--- src/rtl/audio_seq_pkg.sv ---
// Shared state encoding and widths for the audio sample sequencer.
package audio_seq_pkg;

  typedef enum logic [2:0] {
    IDLE      = 3'd0,
    INIT      = 3'd1,
    INIT_WAIT = 3'd2,
    FETCH     = 3'd3,
    LOAD      = 3'd4,
    PLAY      = 3'd5
  } audio_seq_state_t;

  localparam int ATTEN_W = 3;
  localparam int CNT_W   = 8;

endpackage

--- src/rtl/audio_seq_sample_fmt.sv ---
// Combinational ROM word formatter: channel split, mono duplication and,
// when AUDIO_SEQ_ATTEN_EN is defined, a sign-preserving right-shift attenuation.
module audio_seq_sample_fmt
  import audio_seq_pkg::*;
#(
  parameter int SAMPLE_W = 16,
  parameter int NUM_CH   = 2
) (
  input  logic [NUM_CH*SAMPLE_W-1:0] rom_data,
`ifdef AUDIO_SEQ_ATTEN_EN
  input  logic [ATTEN_W-1:0]         atten,
`endif
  output logic [SAMPLE_W-1:0]        left,
  output logic [SAMPLE_W-1:0]        right
);

  logic [SAMPLE_W-1:0] raw_left;
  logic [SAMPLE_W-1:0] raw_right;

  if (NUM_CH == 1) begin : g_mono
    assign raw_left  = rom_data[SAMPLE_W-1:0];
    assign raw_right = rom_data[SAMPLE_W-1:0];
  end else begin : g_stereo
    // Left channel lives in the upper half of a stereo word.
    assign raw_left  = rom_data[NUM_CH*SAMPLE_W-1 -: SAMPLE_W];
    assign raw_right = rom_data[SAMPLE_W-1:0];
  end

`ifdef AUDIO_SEQ_ATTEN_EN
  assign left  = $signed(raw_left)  >>> atten;
  assign right = $signed(raw_right) >>> atten;
`else
  assign left  = raw_left;
  assign right = raw_right;
`endif

endmodule

--- src/rtl/audio_sample_sequencer.sv ---
// Brings the codec up once, then streams a ROM sample table into audio_interface.
// Optional attenuation input is enabled by defining AUDIO_SEQ_ATTEN_EN.
module audio_sample_sequencer
  import audio_seq_pkg::*;
#(
  parameter int SAMPLE_W = 16,
  parameter int ADDR_W   = 10,
  parameter int NUM_CH   = 2
) (
  input  logic                       CLK,
  input  logic                       RESET,
  input  logic                       start,
  input  logic                       stop,
  input  logic                       loop_en,
  input  logic [ADDR_W-1:0]          length,
`ifdef AUDIO_SEQ_ATTEN_EN
  input  logic [ATTEN_W-1:0]         atten,
`endif
  output logic [ADDR_W-1:0]          rom_addr,
  input  logic [NUM_CH*SAMPLE_W-1:0] rom_data,
  output logic                       codec_init,
  input  logic                       init_finish,
  input  logic                       data_over,
  output logic [SAMPLE_W-1:0]        ldata,
  output logic [SAMPLE_W-1:0]        rdata,
  output logic                       busy,
  output logic                       done,
  output logic [CNT_W-1:0]           loop_count,
  output logic [CNT_W-1:0]           underrun_cnt
);

  audio_seq_state_t    state, state_next;
  logic [ADDR_W-1:0]   idx, len_q;
  logic                loop_q, codec_ready, abort_pend;
  logic                accept, last;
  logic [SAMPLE_W-1:0] fmt_left, fmt_right;
`ifdef AUDIO_SEQ_ATTEN_EN
  logic [ATTEN_W-1:0]  atten_q;
`endif

  assign accept = (state == IDLE) && start && !stop;
  assign last   = (idx == len_q - 1'b1);
  assign busy   = (state != IDLE);

  audio_seq_sample_fmt #(
    .SAMPLE_W (SAMPLE_W),
    .NUM_CH   (NUM_CH)
  ) u_fmt (
    .rom_data (rom_data),
`ifdef AUDIO_SEQ_ATTEN_EN
    .atten    (atten_q),
`endif
    .left     (fmt_left),
    .right    (fmt_right)
  );

  // NOTE: state registers use non-blocking (<=) so every flop samples pre-edge values.
  always_ff @(posedge CLK or posedge RESET) begin
    if (RESET) state <= IDLE;
    else       state <= state_next;
  end

  // NOTE: defaults are assigned before the case so no path can infer a latch.
  always_comb begin
    state_next = state;
    codec_init = 1'b0;
    case (state)
      IDLE:      if (accept && length != '0) state_next = codec_ready ? FETCH : INIT;
      INIT: begin
        codec_init = 1'b1;
        state_next = INIT_WAIT;
      end
      INIT_WAIT: if (init_finish) state_next = (abort_pend || stop) ? IDLE : FETCH;
      FETCH:     state_next = stop ? IDLE : LOAD;
      LOAD:      state_next = stop ? IDLE : PLAY;
      PLAY: begin
        if (stop)                             state_next = IDLE;
        else if (data_over && last && !loop_q) state_next = IDLE;
        else if (data_over)                    state_next = FETCH;
      end
      default:   state_next = IDLE;
    endcase
  end

  // rom_addr is loaded on every edge that enters FETCH, so it is valid throughout FETCH.
  always_ff @(posedge CLK or posedge RESET) begin
    if (RESET) begin
      idx          <= '0;
      len_q        <= '0;
      loop_q       <= 1'b0;
      codec_ready  <= 1'b0;
      abort_pend   <= 1'b0;
      rom_addr     <= '0;
      ldata        <= '0;
      rdata        <= '0;
      done         <= 1'b0;
      loop_count   <= '0;
      underrun_cnt <= '0;
`ifdef AUDIO_SEQ_ATTEN_EN
      atten_q      <= '0;
`endif
    end else begin
      case (state)
        IDLE: if (accept) begin
          len_q        <= length;
          loop_q       <= loop_en;
          idx          <= '0;
          done         <= (length == '0);
          loop_count   <= '0;
          underrun_cnt <= '0;
          abort_pend   <= 1'b0;
`ifdef AUDIO_SEQ_ATTEN_EN
          atten_q      <= atten;
`endif
          if (length != '0 && codec_ready) rom_addr <= '0;
        end
        INIT: if (stop) abort_pend <= 1'b1;
        INIT_WAIT: begin
          if (stop) abort_pend <= 1'b1;
          if (init_finish) begin
            codec_ready <= 1'b1;
            abort_pend  <= 1'b0;
            rom_addr    <= idx;
          end
        end
        FETCH: if (stop) begin
          ldata <= '0;
          rdata <= '0;
        end
        LOAD: begin
          ldata <= stop ? '0 : fmt_left;
          rdata <= stop ? '0 : fmt_right;
        end
        PLAY: begin
          if (stop) begin
            ldata <= '0;
            rdata <= '0;
          end else if (data_over) begin
            if (!last) begin
              idx      <= idx + 1'b1;
              rom_addr <= idx + 1'b1;
            end else if (loop_q) begin
              idx        <= '0;
              rom_addr   <= '0;
              loop_count <= loop_count + 1'b1;
            end else begin
              done <= 1'b1;
            end
          end
        end
        default: ;
      endcase

      // A consume pulse outside PLAY means the interface outran the sequencer.
      if (state != IDLE && state != PLAY && data_over && underrun_cnt != '1)
        underrun_cnt <= underrun_cnt + 1'b1;
    end
  end

endmodule
--- config.mk ---
export PLATFORM = asap7
export DESIGN_NAME = audio_sample_sequencer
export DESIGN_NICKNAME = d
export VERILOG_FILES = /design/src/rtl/audio_seq_pkg.sv /design/src/rtl/audio_seq_sample_fmt.sv /design/src/rtl/audio_sample_sequencer.sv
export SDC_FILE = /design/constraint.sdc
export NUM_CORES = 1
export LEC_CHECK = 0
export ABC_AREA = 1
export BUFFER_PORTS_ARGS = -buffer_cell BUFx2_ASAP7_75t_R
export CAP_MARGIN = 10
export CORE_UTILIZATION = 42
export CORNER = TC
export DETAILED_ROUTE_END_ITERATION = 10
export SLEW_MARGIN = 20
export SYNTH_ARGS = -nofsm -noshare
export SYNTH_HDL_FRONTEND = slang
export SYNTH_HIERARCHICAL = 1
export SYNTH_MINIMUM_KEEP_SIZE = 0
export SYNTH_SLANG_ARGS = --single-unit
--- constraint.sdc ---
# times in ps, capacitances in fF
create_clock -name CLK -period 630 [get_ports CLK]
set_clock_uncertainty 10 [all_clocks]
set_input_delay 94.5 -clock CLK [delete_from_list [all_inputs] [get_ports CLK]]
set_output_delay 94.5 -clock CLK [all_outputs]
set_load 3 [all_outputs]
--- asap7_excerpts/config.mk ---
# Excerpt of asap7/config.mk
# A value set with ?= is a default, which the design's own settings replace.
export DONT_USE_CELLS          = *x1p*_ASAP7* *xp*_ASAP7*
export DONT_USE_CELLS          += SDF* ICG*
export IO_PLACER_H             ?= M4
export IO_PLACER_V             ?= M5
export MIN_ROUTING_LAYER       ?= M2
export MIN_CLK_ROUTING_LAYER   ?= M4
export MAX_ROUTING_LAYER       ?= M7
--- asap7_excerpts/tech.lef ---
# Excerpt of asap7/lef/asap7_tech_1x_201209.lef
LAYER M1
  TYPE ROUTING ;
  DIRECTION VERTICAL ;
  PITCH 0.036 ;
  WIDTH 0.018 ;
END M1
LAYER M2
  TYPE ROUTING ;
  DIRECTION HORIZONTAL ;
  WIDTH 0.018 ;
  PITCH 0.045 0.036 ;
END M2
LAYER M3
  TYPE ROUTING ;
  DIRECTION VERTICAL ;
  PITCH 0.036 ;
  WIDTH 0.018 ;
END M3
LAYER M4
  TYPE ROUTING ;
  DIRECTION HORIZONTAL ;
  PITCH 0.048 ;
  WIDTH 0.024 ;
END M4
LAYER M5
  TYPE ROUTING ;
  DIRECTION VERTICAL ;
  PITCH 0.048 ;
  WIDTH 0.024 ;
END M5
LAYER M6
  TYPE ROUTING ;
  DIRECTION HORIZONTAL ;
  PITCH 0.064 ;
  WIDTH 0.032 ;
END M6
LAYER M7
  TYPE ROUTING ;
  DIRECTION VERTICAL ;
  PITCH 0.064 ;
  WIDTH 0.032 ;
  TYPE ROUTING ;
  DIRECTION VERTICAL ;
END M7
# Excerpt of asap7/lef/asap7sc7p5t_28_R_1x_220121a.lef
SITE asap7sc7p5t
  CLASS CORE ;
  SIZE 0.054 BY 0.270 ;
END asap7sc7p5t
--- asap7_excerpts/setRC.tcl ---
# Excerpt of asap7/setRC.tcl
# Resistance in kohm and capacitance in fF, per um of wire. Final timing uses extracted values instead.
set_layer_rc -layer M2 -resistance 4.62311E-02 -capacitance 1.84542E-01
set_layer_rc -layer M3 -resistance 3.63251E-02 -capacitance 1.53955E-01
set_layer_rc -layer M4 -resistance 2.03083E-02 -capacitance 1.89434E-01
set_layer_rc -layer M5 -resistance 1.93005E-02 -capacitance 1.71593E-01
set_layer_rc -layer M6 -resistance 1.18619E-02 -capacitance 1.76146E-01
set_layer_rc -layer M7 -resistance 1.25311E-02 -capacitance 1.47030E-01
set_wire_rc -signal -resistance 3.23151E-02 -capacitance 1.73323E-01
set_wire_rc -clock -resistance 5.13971E-02 -capacitance 1.44549E-01
--- asap7_excerpts/cells.lib ---
/* Excerpt of the cell library that the flow read, with its values unchanged. Cells: for some kinds
   of gate, the type with the most instances after synthesis of the first run. Some cells of the
   worst setup path after synthesis of the first run are included. Some of that path's arcs have
   their delay table, with only the index points near the path's slews and loads. Of an arc's
   conditions, only those that set its delay on the path are kept. Units and nominal conditions, the
   same in each file, are given once. Everything else is left out. */
/* asap7/lib/NLDM/asap7sc7p5t_AO_RVT_TT_nldm_211120.lib.gz */
library (asap7sc7p5t_AO_RVT_TT_nldm_211120) {
  delay_model : table_lookup;
  capacitive_load_unit (1,ff);
  leakage_power_unit : "1pW";
  time_unit : "1ps";
  voltage_unit : "1V";
  nom_temperature : 25;
  nom_voltage : 0.7;
  operating_conditions (PVT_0P7V_25C) {
    process : 1;
    temperature : 25;
    voltage : 0.7;
  }
  lu_table_template (delay_template_7x7_x1) {
    variable_1 : input_net_transition;
    variable_2 : total_output_net_capacitance;
  }
  cell (AO21x1_ASAP7_75t_R) {
    area : 0.08748;
    pin (Y) {
      direction : output;
      function : "(A1 * A2) + (B)";
      timing () {
        related_pin : "A1";
        timing_sense : positive_unate;
        timing_type : combinational;
        cell_fall (delay_template_7x7_x1) {
          index_1 ("10, 20");
          index_2 ("0.72, 1.44");
          values ( \
            "21.1685, 24.2102", \
            "24.4273, 27.4572" \
          );
        }
      }
    }
    pin (A1) {
      direction : input;
      capacitance : 0.556025;
      rise_capacitance : 0.556025;
      fall_capacitance : 0.547479;
    }
    pin (A2) {
      direction : input;
      capacitance : 0.57002;
      rise_capacitance : 0.57002;
      fall_capacitance : 0.56961;
    }
    pin (B) {
      direction : input;
      capacitance : 0.570737;
      rise_capacitance : 0.56451;
      fall_capacitance : 0.570737;
    }
  }
}
/* asap7/lib/NLDM/asap7sc7p5t_INVBUF_RVT_TT_nldm_220122.lib.gz */
library (asap7sc7p5t_INVBUF_RVT_TT_nldm_211120) {
  lu_table_template (delay_template_7x7_x1) {
    variable_1 : input_net_transition;
    variable_2 : total_output_net_capacitance;
  }
  cell (BUFx12f_ASAP7_75t_R) {
    area : 0.26244;
    pin (Y) {
      direction : output;
      function : "A";
      timing () {
        related_pin : "A";
        timing_sense : positive_unate;
        timing_type : combinational;
        cell_fall (delay_template_7x7_x1) {
          index_1 ("20, 40, 80, 160");
          index_2 ("11.52, 23.04");
          values ( \
            "23.9807, 27.9103", \
            "30.0249, 34.0631", \
            "38.3931, 42.6129", \
            "49.8208, 54.4359" \
          );
        }
      }
    }
    pin (A) {
      direction : input;
      capacitance : 2.34288;
      rise_capacitance : 2.34288;
      fall_capacitance : 2.34141;
    }
  }
  cell (BUFx2_ASAP7_75t_R) {
    area : 0.0729;
    leakage_power () {
      value : 136.426;
    }
    pin (Y) {
      direction : output;
      function : "A";
    }
    pin (A) {
      direction : input;
      capacitance : 0.534279;
      rise_capacitance : 0.534279;
      fall_capacitance : 0.53423;
    }
  }
  cell (INVx1_ASAP7_75t_R) {
    area : 0.04374;
    leakage_power () {
      value : 51.1588;
    }
    pin (Y) {
      direction : output;
      function : "!A";
    }
    pin (A) {
      direction : input;
      capacitance : 0.619928;
      rise_capacitance : 0.619928;
      fall_capacitance : 0.619647;
    }
  }
}
/* asap7/lib/NLDM/asap7sc7p5t_OA_RVT_TT_nldm_211120.lib.gz */
library (asap7sc7p5t_OA_RVT_TT_nldm_211120) {
  cell (OAI21x1_ASAP7_75t_R) {
    area : 0.11664;
    leakage_power () {
      value : 140.085;
    }
    pin (Y) {
      direction : output;
      function : "(!A1 * !A2) + (!B)";
    }
    pin (A1) {
      direction : input;
      capacitance : 1.1124;
      rise_capacitance : 1.1124;
      fall_capacitance : 1.09705;
    }
    pin (A2) {
      direction : input;
      capacitance : 0.952497;
      rise_capacitance : 0.952497;
      fall_capacitance : 0.952422;
    }
    pin (B) {
      direction : input;
      capacitance : 1.25069;
      rise_capacitance : 1.24855;
      fall_capacitance : 1.25069;
    }
  }
}
/* asap7/lib/NLDM/asap7sc7p5t_SEQ_RVT_TT_nldm_220123.lib */
library (asap7sc7p5t_SEQ_RVT_TT_nldm_220123) {
  cell (DFFASRHQNx1_ASAP7_75t_R) {
    area : 0.37908;
    leakage_power () {
      value : 288.555;
    }
    pin (QN) {
      direction : output;
      function : "IQN";
    }
    pin (CLK) {
      direction : input;
      capacitance : 0.462899;
      rise_capacitance : 0.462899;
      fall_capacitance : 0.461096;
    }
    pin (D) {
      direction : input;
      capacitance : 0.561679;
      rise_capacitance : 0.561679;
      fall_capacitance : 0.558755;
    }
    pin (RESETN) {
      direction : input;
      capacitance : 0.73979;
      rise_capacitance : 0.73979;
      fall_capacitance : 0.737324;
    }
    pin (SETN) {
      direction : input;
      capacitance : 1.07945;
      rise_capacitance : 1.07724;
      fall_capacitance : 1.07945;
    }
    ff (IQN,IQNN) {
      clear : "!SETN";
      clocked_on : "CLK";
      next_state : "!D";
      preset : "!RESETN";
    }
  }
}
/* asap7/lib/NLDM/asap7sc7p5t_SIMPLE_RVT_TT_nldm_211120.lib.gz */
library (asap7sc7p5t_SIMPLE_RVT_TT_nldm_211120) {
  lu_table_template (delay_template_7x7_x1) {
    variable_1 : input_net_transition;
    variable_2 : total_output_net_capacitance;
  }
  cell (NAND2x2_ASAP7_75t_R) {
    area : 0.1458;
    pin (Y) {
      direction : output;
      function : "(!A) + (!B)";
      timing () {
        related_pin : "B";
        timing_sense : negative_unate;
        timing_type : combinational;
        cell_rise (delay_template_7x7_x1) {
          index_1 ("20, 40, 80");
          index_2 ("2.88, 5.76");
          values ( \
            "16.9193, 22.8014", \
            "22.6464, 30.0821", \
            "30.8978, 40.9095" \
          );
        }
      }
    }
    pin (A) {
      direction : input;
      capacitance : 1.92205;
      rise_capacitance : 1.92205;
      fall_capacitance : 1.84754;
    }
    pin (B) {
      direction : input;
      capacitance : 2.03952;
      rise_capacitance : 2.03814;
      fall_capacitance : 2.03952;
    }
  }
  cell (NOR2x1_ASAP7_75t_R) {
    area : 0.08748;
    leakage_power () {
      value : 82.0628;
    }
    pin (Y) {
      direction : output;
      function : "(!A * !B)";
    }
    pin (A) {
      direction : input;
      capacitance : 1.00136;
      rise_capacitance : 0.963743;
      fall_capacitance : 1.00136;
    }
    pin (B) {
      direction : input;
      capacitance : 1.01718;
      rise_capacitance : 1.01718;
      fall_capacitance : 1.01471;
    }
  }
  cell (NOR3x1_ASAP7_75t_R) {
    area : 0.16038;
    pin (Y) {
      direction : output;
      function : "(!A * !B * !C)";
      timing () {
        related_pin : "A";
        timing_sense : negative_unate;
        timing_type : combinational;
        cell_fall (delay_template_7x7_x1) {
          index_1 ("20, 40, 80");
          index_2 ("2.88, 5.76");
          values ( \
            "21.1043, 30.5789", \
            "27.5127, 37.5618", \
            "36.6271, 50.0996" \
          );
        }
      }
    }
    pin (A) {
      direction : input;
      capacitance : 1.31584;
      rise_capacitance : 1.31584;
      fall_capacitance : 1.31276;
    }
    pin (B) {
      direction : input;
      capacitance : 1.27821;
      rise_capacitance : 1.22697;
      fall_capacitance : 1.27821;
    }
    pin (C) {
      direction : input;
      capacitance : 1.2352;
      rise_capacitance : 1.17855;
      fall_capacitance : 1.2352;
    }
  }
  cell (XOR2x1_ASAP7_75t_R) {
    area : 0.17496;
    pin (Y) {
      direction : output;
      function : "(A * !B) + (!A * B)";
      timing () {
        related_pin : "A";
        timing_sense : positive_unate;
        timing_type : combinational;
        when : "!B";
        cell_fall (delay_template_7x7_x1) {
          index_1 ("10, 20, 40");
          index_2 ("0.72, 1.44, 2.88");
          values ( \
            "24.0572, 26.0569, 29.4054", \
            "26.6104, 28.6239, 31.9587", \
            "31.2756, 33.2903, 36.6917" \
          );
        }
      }
    }
    pin (A) {
      direction : input;
      capacitance : 1.519;
      rise_capacitance : 1.519;
      fall_capacitance : 1.50278;
    }
    pin (B) {
      direction : input;
      capacitance : 1.52258;
      rise_capacitance : 1.52258;
      fall_capacitance : 1.4808;
    }
  }
}
# --- The excerpt's cells in the synthesized netlist of the first run ---
synth_cell_usage:
  columns: ["lib_cell", "n", "total_area_um2"]
  rows:
  - ["INVx1", 101, 4.418]
  - ["DFFASRHQNx1", 85, 32.222]
  - ["BUFx2", 53, 3.864]
  - ["OAI21x1", 47, 5.482]
  - ["NOR2x1", 43, 3.762]
  - ["AO21x1", 32, 2.799]
  - ["NOR3x1", 4, 0.642]
  - ["NAND2x2", 4, 0.583]
  - ["XOR2x1", 3, 0.525]
  - ["BUFx12f", 1, 0.262]
  - ["types not in the excerpt (22)", 198, 22.147]
  - ["all cells", 571, 76.705]

# --- Cell delays on the worst setup path before layout of the first run ---
# Ideal clock, no wire load.
synth_launch:
  path_type: "reg-to-reg"
  launch_clock_arrival_ps: 0.0
synth_path_arcs:
  columns: ["lib_cell", "pins", "edges", "input_slew_ps", "fanout", "output_load_fF", "arc_delay_ps", "t_out_ps"]
  rows:
  - ["DFFASRHQNx1", "CLK to QN", "rise to fall", 0.0, 3, 3.96, 70.5, 70.5]
  - ["NAND2x2", "B to Y", "fall to rise", 45.0, 4, 5.65, 31.1, 101.7]
  - ["NOR3x1", "A to Y", "rise to fall", 37.5, 3, 3.92, 30.3, 132.0]
  - ["NAND2x2", "B to Y", "fall to rise", 38.2, 3, 3.30, 23.2, 155.2]
  - ["XNOR2x2", "B to Y", "rise to fall", 30.8, 2, 2.42, 42.9, 198.0]
  - ["XOR2x1", "A to Y", "fall to fall", 15.7, 1, 1.85, 28.5, 226.5]
  - ["NAND2x2", "A to Y", "fall to rise", 25.5, 3, 3.30, 21.4, 247.9]
  - ["OAI21x1", "A1 to Y", "rise to fall", 24.4, 9, 6.76, 29.7, 277.6]
  - ["BUFx12f", "A to Y", "fall to fall", 49.1, 10, 11.86, 32.1, 309.7]
  - ["AO21x1", "A1 to Y", "fall to fall", 13.8, 1, 0.99, 23.6, 333.3]
  - ["NAND2x1", "B to Y", "fall to rise", 12.4, 1, 0.56, 10.2, 343.5]
synth_path_end:
  arrival_ps: 343.5
  required_ps: 598.0
  slack_ps: 254.5

==> results of run 1 <==
-- where the power goes --
part	internal (uW)	total (uW)	switching (uW)	leakage [uW]
clock network	38.9	101	62.3	0.00208
registers	204	247	42.9	0.0128
logic	165	411	246	0.0472
total	409	760	351	0.0621
-- flip-flops by register name, indices dropped and copies added, names as in the netlist --
name          cells
abort_pend        1
codec_ready       1
done              1
idx              10
ldata            16
len_q            10
loop_count        8
loop_q            1
rdata            16
rom_addr         10
state             3
underrun_cnt      8
-- per-layer routing --
layer  vias to the layer above  global-route usage [%]  part of all wire (%)
M3                         277                    13.7                    45
M4                          69                    3.38                    10
M7                           -                       0                     0
M1                        2039                       -                     -
M6                           0                       0                     0
M5                           0                    2.72                   4.0
M2                        2902                    17.6                    41
-- stage by stage --
stage	power [uW]	util (%)	instance area [um2]	hold WS, ps	worst slack (ps)
detailed placement	665	49.1	87.3	52.4	133
finish	760	50.1	89.2	32.9	135
global placement	659	48.9	87.0	52.1	143
floorplan	592	-	80.4	49.5	255
global route	792	50.1	89.2	27.6	107
CTS	765	50.1	89.2	31.3	133
-- cell usage after synthesis (4+ instances only) --
cell type    instances
DFFASRHQNx1         85
AO21x1              32
AND3x1              17
XOR2x2              21
BUFx2               53
OAI21x1             47
AO32x1              35
NOR3x1               4
AND2x2              21
NOR2x1              43
OR3x1                5
AOI21x1             23
NAND3x1             13
INVx1              101
NAND2x2              4
NAND2x1             39
-- logic make-up (layout without fill, tap and decap cells) --
logic type | count (synthesis) | count (layout) | synth area share [%]
xor+xnor | 27 | 27 | 5.70
other cells | 1 | 85 | 0.0570
flops | 85 | 85 | 42.0
compound gates | 146 | 146 | 21.0
simple gates | 152 | 152 | 19.4
buf+inv | 160 | 233 | 11.8
-- area by class of cell --
| class | count | area (um2) | share of cell area (%) |
|---|---|---|---|
| Timing Repair Buffer | 115 | 8.59 | 9.63 |
| Sequential cell | 85 | 32.2 | 36.1 |
| Tap cell | 98 | 2.86 | 3.20 |
| Clock buffer | 11 | 1.20 | 1.34 |
| Tie cell | 85 | 3.72 | 4.17 |
| Inverter | 102 | 4.49 | 5.04 |
| Clock inverter | 5 | 0.714 | 0.801 |
| Multi-Input combinational cell | 325 | 35.4 | 39.7 |
-- layout by cell type (no fill, tap or decap), types with 3 or more instances in the layout --
cell,count
BUFx2,110
INVx1,100
DFFASRHQNx1,85
TIEHIx1,85
OAI21x1,47
NOR2x1,43
NAND2x1,39
AO32x1,35
AO21x1,32
AOI21x1,23
XOR2x2,21
AND2x2,21
AND3x1,17
NAND3x1,13
BUFx4,9
OR3x1,5
NAND2x2,4
NOR3x1,4
BUFx3,4
XNOR2x2,3
XOR2x1,3
OA21x2,3
OR4x1,3
AO22x1,3
-- critical path: cells and delay by family, from the launching register on --
kind / cells / cell delay [ps]
simple gates: 5 / 259
compound gates: 1 / 44
buf+inv: 2 / 81
flops: 1 / 77
-- final timing paths --
kind,endpoint,slack (ps),cells past startpoint
min in group asynchronous,rdata[2],49,2
min reg2reg,abort_pend,52,1
max,loop_count[2],135,8
max reg2reg,loop_count[2],135,8
max in group asynchronous,underrun_cnt[0],415,3
min,loop_q,33,2
==> qor.txt, run 1 <==
diode count = 0
Mean Syn Cell Area = 0.134 um2
slowest stage delay, CP = 104 ps
setup TNS = 0 ps
FILL cells = 955
Warnings, synthesis = 33
post_cts resized = 0
max-cap violation count = 0
fmax = 2020 MHz
CP max stage cell = NOR2x1
buffers added on ports = 109
Pwr Density = 8520 nW/um2
M3 WL = 667 um
mapped cell area = 76.7 um2
gr ovfl total = 0
CTS Buf Count = 9
min-delay src = loop_en
routed length on M4 = 149 um
# rows = 49
io pins = 110
Yosys reg bits = 85
CP arrival = 533 ps
Final Hold Fails = 0
Synth area leader = DFFASRHQNx1
Seq/Total Area, Yosys = 42.0%
Tot GR Track Use = 7.56%
Synth area leaders = DFFASRHQNx1 42%, OAI21x1 7.1%, INVx1 5.8%
Peak VDD IR = 0.00183 V
Slew Limit Fails = 0
CP dominant cell by count = NAND2x1
Worst Max-Slew Pin Slew = 212 ps
Placeable Area = 178 um2
post-DP HPWL = 1.12 mm
Final ANT Viol Nets = 0
drt first-iter violations = 114
non-filler cells, final = 826
CP required = 667 ps
wirelength, routed = 1.47 mm
Root Driver = BUFx4
total number of vias = 5287
synth-to-layout area growth = 16.3%
detailed-router iteration count before antenna repair = 4
Hold Crit Class = in -> reg
crit end category = flip-flop
Placer Congestion = 0.543
CP startpoint kind = flip-flop
run status = complete, no violations
Die H = 15.5 um
vias in the first global route = 4971
postcts setup bufs = 0
CP Max Fanout = 16
RSZ-0062 raised after global routing = no
clock slew at reported path FFs = 30 ps
Setup violations, final = 0
routed vias/inst = 6.40
crit path cell chain = INVx1 > AND3x1 > INVx1 > NAND2x1 > NAND2x1 > NOR2x1 > AO21x1 > NAND2x1
share of layout cells above drive strength 1 = 26.0%
Top FF cell, synth = DFFASRHQNx1
CTS max path bufs = 2
Final nets = 772
CP Class = reg -> reg
Worst Setup SP = state[2]
DIE AREA = 241 um2
Clock Latency Late Sink = 67 ps
leakage = 0.0621 uW
Cell variety after synth = 32
DRC = 0
first-pass GRT wire length = 2.39 mm
reg-to-reg critical path startpoint = state[2]
Sink Count = 85
largest net degree at the start of global routing = 48
Slew HR = 33.7%
Placed Instances = 810
wire length on M2 = 597 um
share of the synthesized area in the top cell type = 42.0%
per-cell routed wire length = 1.78 um
initial core utilization = 43.1%
final worst path period share = 78.6%
async set or reset register ratio after synthesis = 100%
TritonCTS clock tree = done
Synth Instances = 571
hold_buf cts = 0
crit path time final = 495 ps
Horiz. Die Dim = 15.5 um
H-tree level count = 3
Power figures use the tool's default switching activity.
==> run 2: changes to the inputs <==
clock period = 460 ps   (was 630 ps; I/O delays follow)
==> qor.txt, run 2 (same netlist as run 1, synthesis figures left out) <==
hold_buf cts = 0 (unchanged)
Final nets = 777 (+0.65%)
TritonCTS clock tree = done
Slew Limit Fails = 0 (unchanged)
CP Class = reg -> reg
max-cap violation count = 0 (unchanged)
Slew HR = 45.3% (+12 points)
total number of vias = 5243 (-0.83%)
fmax = 2540 MHz (+26%)
vias in the first global route = 5069 (+2.0%)
cell internal pwr = 557 uW (+36%)
Placeable Area = 178 um2 (unchanged)
io pins = 110 (unchanged)
post-DP HPWL = 1.10 mm (-1.6%)
wirelength, routed = 1.47 mm (about the same)
clock network fraction of design power = 12.8% (-0.5 points)
final worst path period share = 85.7% (+7.1 points)
share of layout cells above drive strength 1 = 26.5% (+0.51 points)
Root Driver = BUFx4
Clock Latency Late Sink = 67 ps (about the same)
CTS max path bufs = 2 (unchanged)
Setup violations, final = 0 (unchanged)
Sw Ratio = 46.6% (+0.35 points)
largest net degree at the start of global routing = 58 (+21%)
leakage = 0.0625 uW (+0.62%)
synth-to-layout area growth = 16.9%
commonest cells after routing, fill and taps aside = 109 x BUFx2, 100 x INVx1, 85 x DFFASRHQNx1, 85 x TIEHIx1, 47 x OAI21x1
drt first-iter violations = 123 (+7.9%)
CP arrival = 431 ps (-101 ps)
Logic pwr share = 54.6% (+0.5 points)
Pwr Density = 11600 nW/um2 (+36%)
postcts setup bufs = 0 (unchanged)
Horiz. Die Dim = 15.5 um (unchanged)
Reg power frac = 32.5% (about the same)
CP required = 497 ps (-170 ps)
setup TNS = 0 ps (unchanged)
sw power = 485 uW (+38%)
first-pass GRT wire length = 2.39 mm (+0.29%)
per-cell routed wire length = 1.77 um (-0.53%)
CP startpoint kind = flip-flop
Placer Congestion = 0.557 (+2.6%)
detailed-router iteration count before antenna repair = 3 (-1)
diode count = 0 (unchanged)
Final ANT Viol Nets = 0 (unchanged)
FF+latch area = 32.2 um2 (unchanged)
routed vias/inst = 6.31 (-1.4%)
crit path time final = 394 ps (-101 ps)
slowest stage delay, CP = 81 ps (-23 ps)
CP max stage cell = DFFASRHQNx1
FILL cells = 977 (+2.3%)
Hold Crit Class = in -> reg
initial core utilization = 43.1% (unchanged)
post_cts resized = 0 (unchanged)
CP Max Fanout = 20 (+4)
Die H = 15.5 um (unchanged)
run status = complete, no violations
CTS Buf Count = 9 (unchanged)
# rows = 49 (unchanged)
Sink Count = 85 (unchanged)
RSZ-0062 raised after global routing = no
DIE AREA = 241 um2 (unchanged)
CP dominant cell by count = NAND2x2
Final Hold Fails = 0 (unchanged)
buffers added on ports = 109 (unchanged)
most common cell after layout, fill and taps aside = BUFx2
DRC = 0 (unchanged)
H-tree level count = 3 (unchanged)
crit end category = flip-flop
multi-input logic area = 35.4 um2 (unchanged)
Worst Max-Slew Pin Slew = 175 ps (-37.0 ps)
clock slew at reported path FFs = 30 ps (about the same)
Largest regs = ldata x16, rdata x16
Pwr Total = 1040 uW (+37%)
gr ovfl total = 0 (unchanged)
Tot GR Track Use = 7.59% (+0.028 points)
crit path cell chain = NAND2x2 > NOR3x1 > NAND2x2 > XNOR2x2 > XOR2x2 > NOR2x1 > AOI21x1 > BUFx3 > NAND2x1 > OAI21x1
Peak VDD IR = 0.00264 V (+44%)
## run 2: cell count changes in the layout (fill, tap and decap cells not counted), sizes merged
cell     delta
BUF         +3
INV         +1
CKINVDC     +1
## run 2: area by class of cell
| cell class | instances | area share, % |
|---|---|---|
| clock inverter | 7 | 1.25 |
| multi-input combinational | 325 | 39.5 |
| timing repair buffer | 120 | 10.0 |
| clock buffer | 9 | 1.02 |
| inverter | 102 | 5.01 |
| tie | 85 | 4.14 |
| sequential | 85 | 35.9 |
| tap | 98 | 3.19 |
## run 2: routing by layer
metal | wire length [um] | up-vias | GRT usage (%)
M6 | 0 | 0 | 0
M3 | 681 | 290 | 14.1
M1 | - | 2049 | -
M2 | 576 | 2842 | 17.3
M5 | 57 | 0 | 2.31
M7 | 0 | - | 0
M4 | 158 | 62 | 3.77
## run 2: worst max-delay path: cells and delay by family (launching register included)
family | cells | cell delay (ps)
buffers and inverters | 1 | 49
xor gates and xnor gates | 2 | 78
DFF | 1 | 81
AOI/OAI and AO/OA | 2 | 29
and+or+nand+nor | 5 | 123
## run 2: per-stage QoR
step | setup slack, ps | instance area [um2] | hold WS [ps] | cells | utilization (%)
final | 65.9 | 89.7 | 7.88 | 831 | 50.4
after global routing | 51.8 | 89.7 | 3.81 | 831 | 50.4
after CTS | 64.4 | 89.7 | 7.15 | 831 | 50.4
after detailed placement | 64.2 | 87.7 | 52.4 | 815 | 49.3
after global placement | 67.7 | 87.7 | 52.3 | 815 | 49.3
after floorplan | 84.5 | 80.4 | 49.5 | 655 | -
## run 2: worst paths after layout
| check | startpoint | to | slack, ps | cells after the start |
|---|---|---|---|---|
| setup / recovery | len_q[1] | idx[0] | 66 | 10 |
| hold / removal | loop_en | loop_q | 8 | 2 |
| setup reg to reg | len_q[1] | idx[0] | 66 | 10 |
| hold reg to reg | abort_pend | abort_pend | 52 | 1 |
| max in group asynchronous | RESET | idx[6] | 308 | 3 |
| min in group asynchronous | RESET | rdata[2] | 12 | 2 |
## run 2: power groups by stage
stage | registers, uW | clock network (uW) | logic (uW)
2_1_floorplan | 334 | 0 | 477
3_3_place_gp | 345 | 0 | 567
3_5_place_dp | 346 | 0 | 573
4_1_cts | 340 | 136 | 574
5_1_grt | 345 | 143 | 601
6_report | 339 | 134 | 569
==> run 3: changes to the inputs <==
RECOVER_POWER = 50   (was unset)
==> qor.txt, run 3 (same netlist as run 1, synthesis figures left out) <==
run status = complete, no violations
crit path cell chain = NAND2x2 > NOR3x1 > NAND2x2 > XNOR2x2 > XOR2x2 > NOR2x1 > AOI21x1 > BUFx3 > NAND2x1 > OAI21x1
buffers added on ports = 109 (unchanged)
Root Driver = BUFx4
Sink Count = 85 (unchanged)
RSZ-0062 raised after global routing = no
Tot GR Track Use = 7.59% (unchanged)
share of layout cells above drive strength 1 = 26.3% (-0.14 points)
CP required = 497 ps (about the same)
vias in the first global route = 5069 (unchanged)
Final Hold Fails = 0 (unchanged)
crit end category = flip-flop
TritonCTS clock tree = done
Sw Ratio = 46.6% (about the same)
Slew HR = 17.2% (-28 points)
routed vias/inst = 6.32 (+0.25%)
diode count = 0 (unchanged)
leakage = 0.0623 uW (-0.32%)
Largest regs = ldata x16, rdata x16
clock slew at reported path FFs = 30 ps (about the same)
Final nets = 777 (unchanged)
Slew Limit Fails = 0 (unchanged)
most common cell after layout, fill and taps aside = BUFx2
post_cts resized = 0 (unchanged)
design area = 89.6 um2 (-0.11%)
synth-to-layout area growth = 16.8%
crit path time final = 394 ps (+0.0802 ps)
non-filler cells, final = 831 (unchanged)
delay-heaviest family, CP = simple AND/OR/NAND/NOR gates
Hold Crit Class = in -> reg
sw power = 485 uW (about the same)
detailed-router iteration count before antenna repair = 3 (unchanged)
largest net degree at the start of global routing = 58 (unchanged)
Peak VDD IR = 0.00266 V (+0.87%)
CP Max Fanout = 20 (unchanged)
Die H = 15.5 um (unchanged)
Logic pwr share = 54.6% (about the same)
Horiz. Die Dim = 15.5 um (unchanged)
setup TNS = 0 ps (unchanged)
cell internal pwr = 556 uW (-0.12%)
CTS max path bufs = 2 (unchanged)
Final ANT Viol Nets = 0 (unchanged)
max-cap violation count = 0 (unchanged)
Worst Max-Slew Pin Slew = 265 ps (+89.9 ps)
Clock Latency Late Sink = 66 ps (about the same)
Bufs and invs on worst path = 1 (unchanged)
CP startpoint kind = flip-flop
slowest stage delay, CP = 81 ps (about the same)
CP max stage cell = DFFASRHQNx1
commonest cells after routing, fill and taps aside = 111 x BUFx2, 101 x INVx1, 85 x DFFASRHQNx1, 85 x TIEHIx1, 47 x OAI21x1
drt first-iter violations = 127 (+3.3%)
Placed Instances = 815 (unchanged)
CP arrival = 431 ps (about the same)
first-pass GRT wire length = 2.39 mm (unchanged)
DRC = 0 (unchanged)
final worst path period share = 85.7% (about the same)
CTS Buf Count = 9 (unchanged)
post-DP HPWL = 1.10 mm (unchanged)
gr ovfl total = 0 (unchanged)
per-cell routed wire length = 1.78 um (+0.14%)
area post-placement = 87.7 um2 (unchanged)
hold_buf cts = 0 (unchanged)
postcts setup bufs = 0 (unchanged)
H-tree level count = 3 (unchanged)
CP Class = reg -> reg
CP dominant cell by count = NAND2x2
initial core utilization = 43.1% (unchanged)
Placeable Area = 178 um2 (unchanged)
# rows = 49 (unchanged)
fmax = 2540 MHz (about the same)
total number of vias = 5256 (+0.25%)
Pwr Density = 11600 nW/um2 (about the same)
Reg power frac = 32.6% (about the same)
io pins = 110 (unchanged)
clock network fraction of design power = 12.8% (about the same)
Placer Congestion = 0.557 (unchanged)
wirelength, routed = 1.48 mm (+0.14%)
Setup violations, final = 0 (unchanged)
DIE AREA = 241 um2 (unchanged)
==> run 3: layout make-up <==
cell class	count	area [um2]
clock inverters	7	1.12
repair buffers	120	8.88
flip-flops and latches	85	32.2
well taps	98	2.86
fillers	976	88.3
multi-input cells	325	35.4
inverters	102	4.48
tie cells	85	3.72
clock buffers	9	0.919
==> run 3: worst reg2reg max path, delay by kind of cell, from the launching register on <==
| family | cells | stage delay (ps) |
|---|---|---|
| flops | 1 | 81 |
| xor+xnor | 2 | 79 |
| simple gates | 5 | 128 |
| buf+inv | 1 | 49 |
| compound gates | 2 | 29 |
==> run 3: worst paths after layout <==
check	from	endpoint	slack [ps]	cells past startpoint
worst max-delay path	len_q[1]	idx[0]	66	10
worst min-delay path	loop_en	loop_q	8	2
worst max register to register	len_q[1]	idx[0]	66	10
worst min register to register	abort_pend	abort_pend	52	1
max in group asynchronous	RESET	idx[6]	183	3
min in group asynchronous	RESET	rdata[2]	46	2
==> run 3: per-stage QoR <==
step                      hold WS, ps  setup slack (ps)  utilization [%]  power [uW]
after global routing             3.81              51.8             50.4        1090
after global placement           52.3              67.7             49.3         912
after floorplan                  49.5              84.5                -         811
final                            7.88              65.8             50.4        1040
after detailed placement         52.4              64.2             49.3         918
after CTS                        7.15              64.4             50.4        1050
==> run 3: power groups by stage <==
stage               Clock, uW  Sequential, uW  Combinational (uW)
floorplan                   0             334                 477
global placement            0             345                 567
detailed placement          0             346                 573
CTS                       136             340                 574
global route              143             345                 600
finish                    134             339                 568
==> run 3: layer usage <==
layer / part of all wire [%] / vias up / GRT usage [%] / routed length, um
M1: - / 2049 / - / -
M2: 39 / 2857 / 17.3 / 577
M3: 46 / 290 / 14.1 / 682
M4: 11 / 60 / 3.77 / 158
M5: 3.9 / 0 / 2.31 / 57
M6: 0 / 0 / 0 / 0
M7: 0 / - / 0 / 0
